**src/rtl/gcd_controller.sv**
```systemverilog
// Control FSM for the subtractive GCD datapath: load, compare/subtract loop,
// result capture, with start/busy/done handshake, abort and iteration limit.
module gcd_controller #(
  parameter int unsigned          CNT_W    = 16,
  parameter logic [CNT_W-1:0]     MAX_ITER = CNT_W'(16'hFFFF)
) (
  input  logic             clk,
  input  logic             reset,
  input  logic             start,
  input  logic             abort,
  input  logic             eq_flag,
  input  logic             if_flag,
  output logic             x_sel,
  output logic             y_sel,
  output logic             x_load,
  output logic             y_load,
  output logic             gcd_load,
  output logic             busy,
  output logic             done,
  output logic             error,
  output logic [CNT_W-1:0] iter_count
);

  typedef enum logic [2:0] {
    IDLE  = 3'd0,
    LOAD  = 3'd1,
    CMP   = 3'd2,
    SUBX  = 3'd3,
    SUBY  = 3'd4,
    STORE = 3'd5,
    DONE  = 3'd6,
    ERR   = 3'd7
  } state_t;

  state_t state, state_nx;

  always_comb begin
    state_nx = state;
    if (abort) begin
      state_nx = IDLE;
    end else begin
      case (state)
        IDLE:  if (start) state_nx = LOAD;
        LOAD:  state_nx = CMP;
        CMP: begin
          if (eq_flag)                  state_nx = STORE;
          else if (iter_count == MAX_ITER) state_nx = ERR;
          else if (if_flag)             state_nx = SUBY;
          else                          state_nx = SUBX;
        end
        SUBX:  state_nx = CMP;
        SUBY:  state_nx = CMP;
        STORE: state_nx = DONE;
        DONE:  state_nx = IDLE;
        ERR:   state_nx = IDLE;
        default: state_nx = IDLE;
      endcase
    end
  end

  // A subtract step aborted mid-cycle still counts: its load strobe was
  // already asserted, so the datapath register updates on that same edge.
  always_ff @(posedge clk or negedge reset) begin
    if (!reset) begin
      state      <= IDLE;
      iter_count <= '0;
    end else begin
      state <= state_nx;
      case (state)
        LOAD: if (!abort) iter_count <= '0;
        SUBX, SUBY: if (iter_count != '1) iter_count <= iter_count + CNT_W'(1);
        default: ;
      endcase
    end
  end

  always_comb begin
    x_sel    = 1'b0;
    y_sel    = 1'b0;
    x_load   = 1'b0;
    y_load   = 1'b0;
    gcd_load = 1'b0;
    done     = 1'b0;
    error    = 1'b0;
    busy     = (state != IDLE);
    case (state)
      LOAD: begin
        x_load = 1'b1;
        y_load = 1'b1;
      end
      SUBX: begin
        x_sel  = 1'b1;
        x_load = 1'b1;
      end
      SUBY: begin
        y_sel  = 1'b1;
        y_load = 1'b1;
      end
      STORE: gcd_load = 1'b1;
      DONE:  done = 1'b1;
      ERR: begin
        done  = 1'b1;
        error = 1'b1;
      end
      default: ;
    endcase
  end

endmodule

```
**config.mk**
```make
export PLATFORM = asap7
export DESIGN_NAME = gcd_controller
export DESIGN_NICKNAME = d
export VERILOG_FILES = /design/src/rtl/gcd_controller.sv
export SDC_FILE = /design/constraint.sdc
export NUM_CORES = 1
export LEC_CHECK = 0
export ABC_AREA = 0
export BUFFER_PORTS_ARGS = -buffer_cell BUFx3_ASAP7_75t_R
export CAP_MARGIN = 10
export CORE_ASPECT_RATIO = 0.5
export CORE_UTILIZATION = 55
export CORNER = TC
export CTS_CLUSTER_SIZE = 12
export DETAILED_ROUTE_END_ITERATION = 7
export PLACE_DENSITY = 0.81
export SETUP_SLACK_MARGIN = 5.0
export SYNTH_ARGS = -nofsm -noshare
export SYNTH_HDL_FRONTEND = slang
export SYNTH_SLANG_ARGS = --single-unit
export TNS_END_PERCENT = 30
```
**constraint.sdc**
```tcl
# times in ps, capacitances in fF
create_clock -name clk -period 290 [get_ports clk]
set_input_delay 14.5 -clock clk [delete_from_list [all_inputs] [get_ports clk]]
set_output_delay 14.5 -clock clk [all_outputs]
set_load 5 [all_outputs]
```
After elaboration in Yosys (flattened, before gate mapping)
Cells that the tools add are included.
{ "word_totals": {"register_bits": 19, "input_bits": 6, "out_inout_bits": 24} }
{ "op_classes": {"addsub": 1, "n_eq_ne": 12, "n_mux": 16, "n_reduce_logical": 9} }
{ "op_table": {"columns": ["op", "n"], "rows": [
  ["16-bit two-way mux", 2],
  ["16-bit case mux with 2 select lines", 1],
  ["16-bit by 1-bit adder with 16-bit output, second input constant", 1],
  ["16-bit == test, second input constant", 1],
  ["16-bit inequality test, second input constant", 1],
  ["3-bit two-way mux", 5],
  ["3-bit case mux with 5 select lines", 1],
  ["3-bit == test, second input constant", 4],
  ["2-bit OR reduction", 4],
  ["1-bit two-way mux", 7],
  ["3-bit by 2-bit == test with 1-bit output, second input constant", 2],
  ["2-bit inequality test, second input constant", 2],
  ["3-bit by 1-bit == test with 1-bit output, second input constant", 1],
  ["3-bit zero test", 1],
  ["3-bit inequality test, second input constant", 1],
  ["3-bit AND reduction", 1],
  ["3-bit nonzero test", 1],
  ["3-bit OR reduction", 1],
  ["2-bit nonzero test", 1]
]} }

Longest topological paths before layout
{ "logic_depth": {"word_depth": 5, "ltp_mapped": 7} }

Least setup slack after synthesis
Ideal clock, no wire load.
{ "synth_timing": {"path_kind": "reg-to-reg", "start": "reg iter_count[6]", "end": "reg iter_count[8]", "setup_ps": 18.9, "t_arrival_ps": 259.1, "required_ps": 271.1, "setup_slack_ps": 12.0, "path_stages_with_launch": 7, "synth_period_minus_slack_ps": 278.0, "path_cell_list": "DFFASRHQNx1 > OR4x1 > NOR3x2 > AO32x1 > BUFx6f > AO21x1 > OA21x2"} }
{ "synth_via": {"elab_chain_cells": 3, "elab_cells_between_ends": 6, "classes_between": "add/sub: 1; eq/ne: 2; mux: 2; reduce/logical: 1"} }
{ "synth_rtl": {"columns": ["item", "line_no", "rtl"], "rows": [
  ["from (decl)", "21", "output logic [CNT_W-1:0] iter_count"],
  ["from (signal assigned)", "71", "SUBX, SUBY: if (iter_count != '1) iter_count <= iter_count + CNT_W'(1);"],
  ["16-bit by 1-bit adder with 16-bit output / 16-bit inequality test (equally long branches)", "71", null],
  ["16-bit two-way mux / 2-bit inequality test (equally long branches)", null, null],
  ["16-bit case mux with 2 select lines / 3-bit AND reduction (equally long branches)", null, null]
]} }
Parallel ways exist; a longest one is shown, timed or not. The select of a mux whose other input is x is not followed.
A chain may end at the register's enable or synchronous reset.

Worst setup path after layout
{ "layout_timing": {"start": "reg iter_count[3]", "end": "reg iter_count[3]"} }
The elaborated chain is that of the path after synthesis.

==> reports/summary.txt <==
Initial DRC count -> 14
First-pass GRT wire length -> 650 um
Max-Cap Viols -> 0
Simple-gate share of the synthesized area -> 24.5%
Hold Path Class -> in -> reg
DIE AREA -> 61.7 sq um
Antenna Diode Count -> 0
Clock latency at the later pin of the worst-skew pair -> 49 ps
DR vias/cell -> 6.54
Pin count of the biggest net entering global routing -> 20
RSZ-0062 raised after global routing -> true
Fin. max-slew vios -> 0
Num CTS Buffers -> 3
Compound-Gate Fraction of Synth Area -> 23.9%
CTS tree -> built
GR Overflow Total -> 0
P per Cell Area -> 6780 nW/um^2
Final Hold Vio Count -> 0
Finished Cell Area -> 24.6 sq um
Setup TNS -> 0 ps
Worst Path Required -> 328 ps
Final setup vio count -> 0
Fin util -> 80.4%
Clk sink count -> 19
Num rows -> 14
Most used DFF post-synth -> DFFASRHQNx1
Placed cell area -> 23.5 sq um
Boundary Pins -> 30
Clk slew on worst S/H paths -> 38 ps
I/O Buffers -> 29
Max IR drop VDD -> 1.76 mV
Critical path class -> reg -> reg
GPL Wtd Cong -> 0.537
M2 GRT Util -> 18.3%
Die Width -> 10.2 um
TritonRoute pass-1 iters -> 4
Clock Skew -> 5.36 ps
Period Utilization, post-route -> 97.2%
Setup Slack @ Placement -> 7.34 ps
Pleak -> 23.3 nW
Synthesized area -> 18.3 sq um
H-tree levels -> 1
Global Route M4 Usage -> 3.14%
Busiest grt layer -> M2
Syn_area_per_cell -> 0.132 sq um
Synth Instances -> 138
Sequential area share after synthesis -> 39.4%
CTS Buffer Depth -> 2
Post-synthesis adder-cell area fraction -> 0%
# nets final -> 220
Crit Path Max Fanout -> 6
Vias in the first global route -> 1488
Critical Path Sink Type -> flop
Fin worst setup slack -> 8.13 ps
ANT nets after route -> 0
Area share of xor/xnor cells in the synthesized design -> 1.75%
Layout Area Growth over Synthesis -> 34.6%
GR Util M3 -> 17.0%
Synth async-reset ratio -> 100%
Filler cells -> 167
DRC viols -> 0
Distinct cells, synth -> 35
Transition time at the pin with the least slew margin -> 84.7 ps
Core region area -> 30.6 sq um
Slew HR -> 73.5%
Status -> complete, no violations
Initial Util -> 59.7%
GRT Total Usage -> 8.34%
Share of layout cells above drive strength 1 -> 43.2%
Fmax -> 3.55 GHz
DIE HEIGHT -> 6.08 um
Vias -> 1575
Root Driver -> BUFx2
Main combinational cell family by area after synthesis -> simple AND/OR/NAND/NOR gates
Total Wirelength -> 384 um
Yosys Warn Count -> 1
Crit start category -> flop
Final HPWL DP -> 297 um
Avg WL per Cell -> 1.59 um
Seq cells post-synth -> 19
Post-route minimum period -> 282 ps
Critical Path AT -> 320 ps
flip-flops by register name (all words and copies together), names as in the netlist:
register,flops
state,3
iter_count,16
area by class of cell:
cell class | instances | area, sq um | share of cell area (%)
sequential | 19 | 7.20 | 29.3
tie | 19 | 0.831 | 3.38
clock buffer | 3 | 0.219 | 0.889
inverter | 27 | 1.22 | 4.98
multi-input combinational | 87 | 9.35 | 38.0
clock inverter | 1 | 0.0875 | 0.355
timing repair buffer | 57 | 4.88 | 19.8
tap | 28 | 0.816 | 3.32
worst max-delay path, stage by stage (launching register included):
cell and delay, ps:
DFFASRHQNx1 68, OR4x2 62, NOR3x2 18, BUFx3 27, AO221x2 45, XNOR2x2 29, AND2x2 19
layer usage:
metal,up-vias,share of wire (%),routed length (um)
M4,23,11,41
M5,0,3.9,15
M1,609,-,-
M2,824,35,136
M3,119,50,191
M7,-,0,0
M6,0,0,0
cells in the mapped netlist, types with 2 or more instances:
cell type,number,area [sq um]
AND5x1,2,0.233
BUFx6f,3,0.437
NOR2x1,3,0.262
AND3x1,6,0.525
AOI21x1,6,0.700
OR2x2,2,0.175
AO21x1,10,0.875
OR3x1,13,1.14
AND2x2,7,0.612
NAND2x1,2,0.175
OA21x2,4,0.408
OA211x2,2,0.233
XNOR2x2,2,0.321
OAI21x1,5,0.583
AO221x1,3,0.437
INVx1,25,1.09
AO21x2,3,0.306
OR4x1,4,0.408
AND4x1,2,0.204
DFFASRHQNx1,19,7.20
where the power goes:
part	switching [mW]	internal [mW]	total, mW
Clock	0.0266	0.0124	0.0390
Sequential	0.00369	0.0529	0.0566
Combinational	0.0388	0.0326	0.0714
per-stage QoR:
stage	std cells	power [mW]	hold slack (ps)
floorplan	156	0.105	-6.66
global placement	228	0.127	19.6
detailed placement	228	0.127	19.7
CTS	241	0.167	1.12
global route	241	0.173	2.59
finish	241	0.167	1.09
worst paths after layout:
path	startpoint	endpoint	slack (ps)	cells past startpoint
max reg2reg	iter_count[3]	iter_count[3]	8	6
max	iter_count[3]	iter_count[3]	8	6
min in group asynchronous	reset	state[2]	13	4
min	start	state[1]	1	4
min reg2reg	iter_count[15]	iter_count[15]	57	1
max in group asynchronous	reset	iter_count[8]	246	4
cells in the final DEF, fill, tap and decap left out:
cell type	instances
BUFx3	50
INVx1	25
DFFASRHQNx1	19
TIEHIx1	19
OR3x1	13
AO21x1	10
BUFx2	10
AND2x2	7
AND3x1	6
AOI21x1	6
OAI21x1	5
OA21x2	4
NOR2x1	3
OR4x1	3
AO221x1	3
AO21x2	3
OR4x2	2
OR2x2	2
OA211x2	2
XNOR2x2	2
AOI22x1	2
AND5x1	2
AND4x1	2
NAND2x1	2
INVx3	1
INVx2	1
OR3x2	1
NOR3x2	1
AND4x2	1
AO211x2	1
AO32x2	1
AO221x2	1
AOI211x1	1
OR2x4	1
INVx4	1
repair_timing:
action / in CTS / in global routing
hold buffers: 7 / 0
gates cloned: 1 / 0
setup buffers: 1 / 0
endpoints found under the hold margin: 22 / 0
pin swaps: 1 / 1
resized for setup: 0 / 2
endpoints found under the setup margin: 2 / 12
kinds of logic (layout without fill, tap and decap cells):
family                    count (synthesis)  in the layout
AOI/OAI and AO/OA                        38             39
xor gates and xnor gates                  2              2
buffers and inverters                    32             88
DFF                                      19             19
other                                     1             19
and+or+nand+nor                          46             46
No activity file was read; power rests on OpenSTA's default activity.
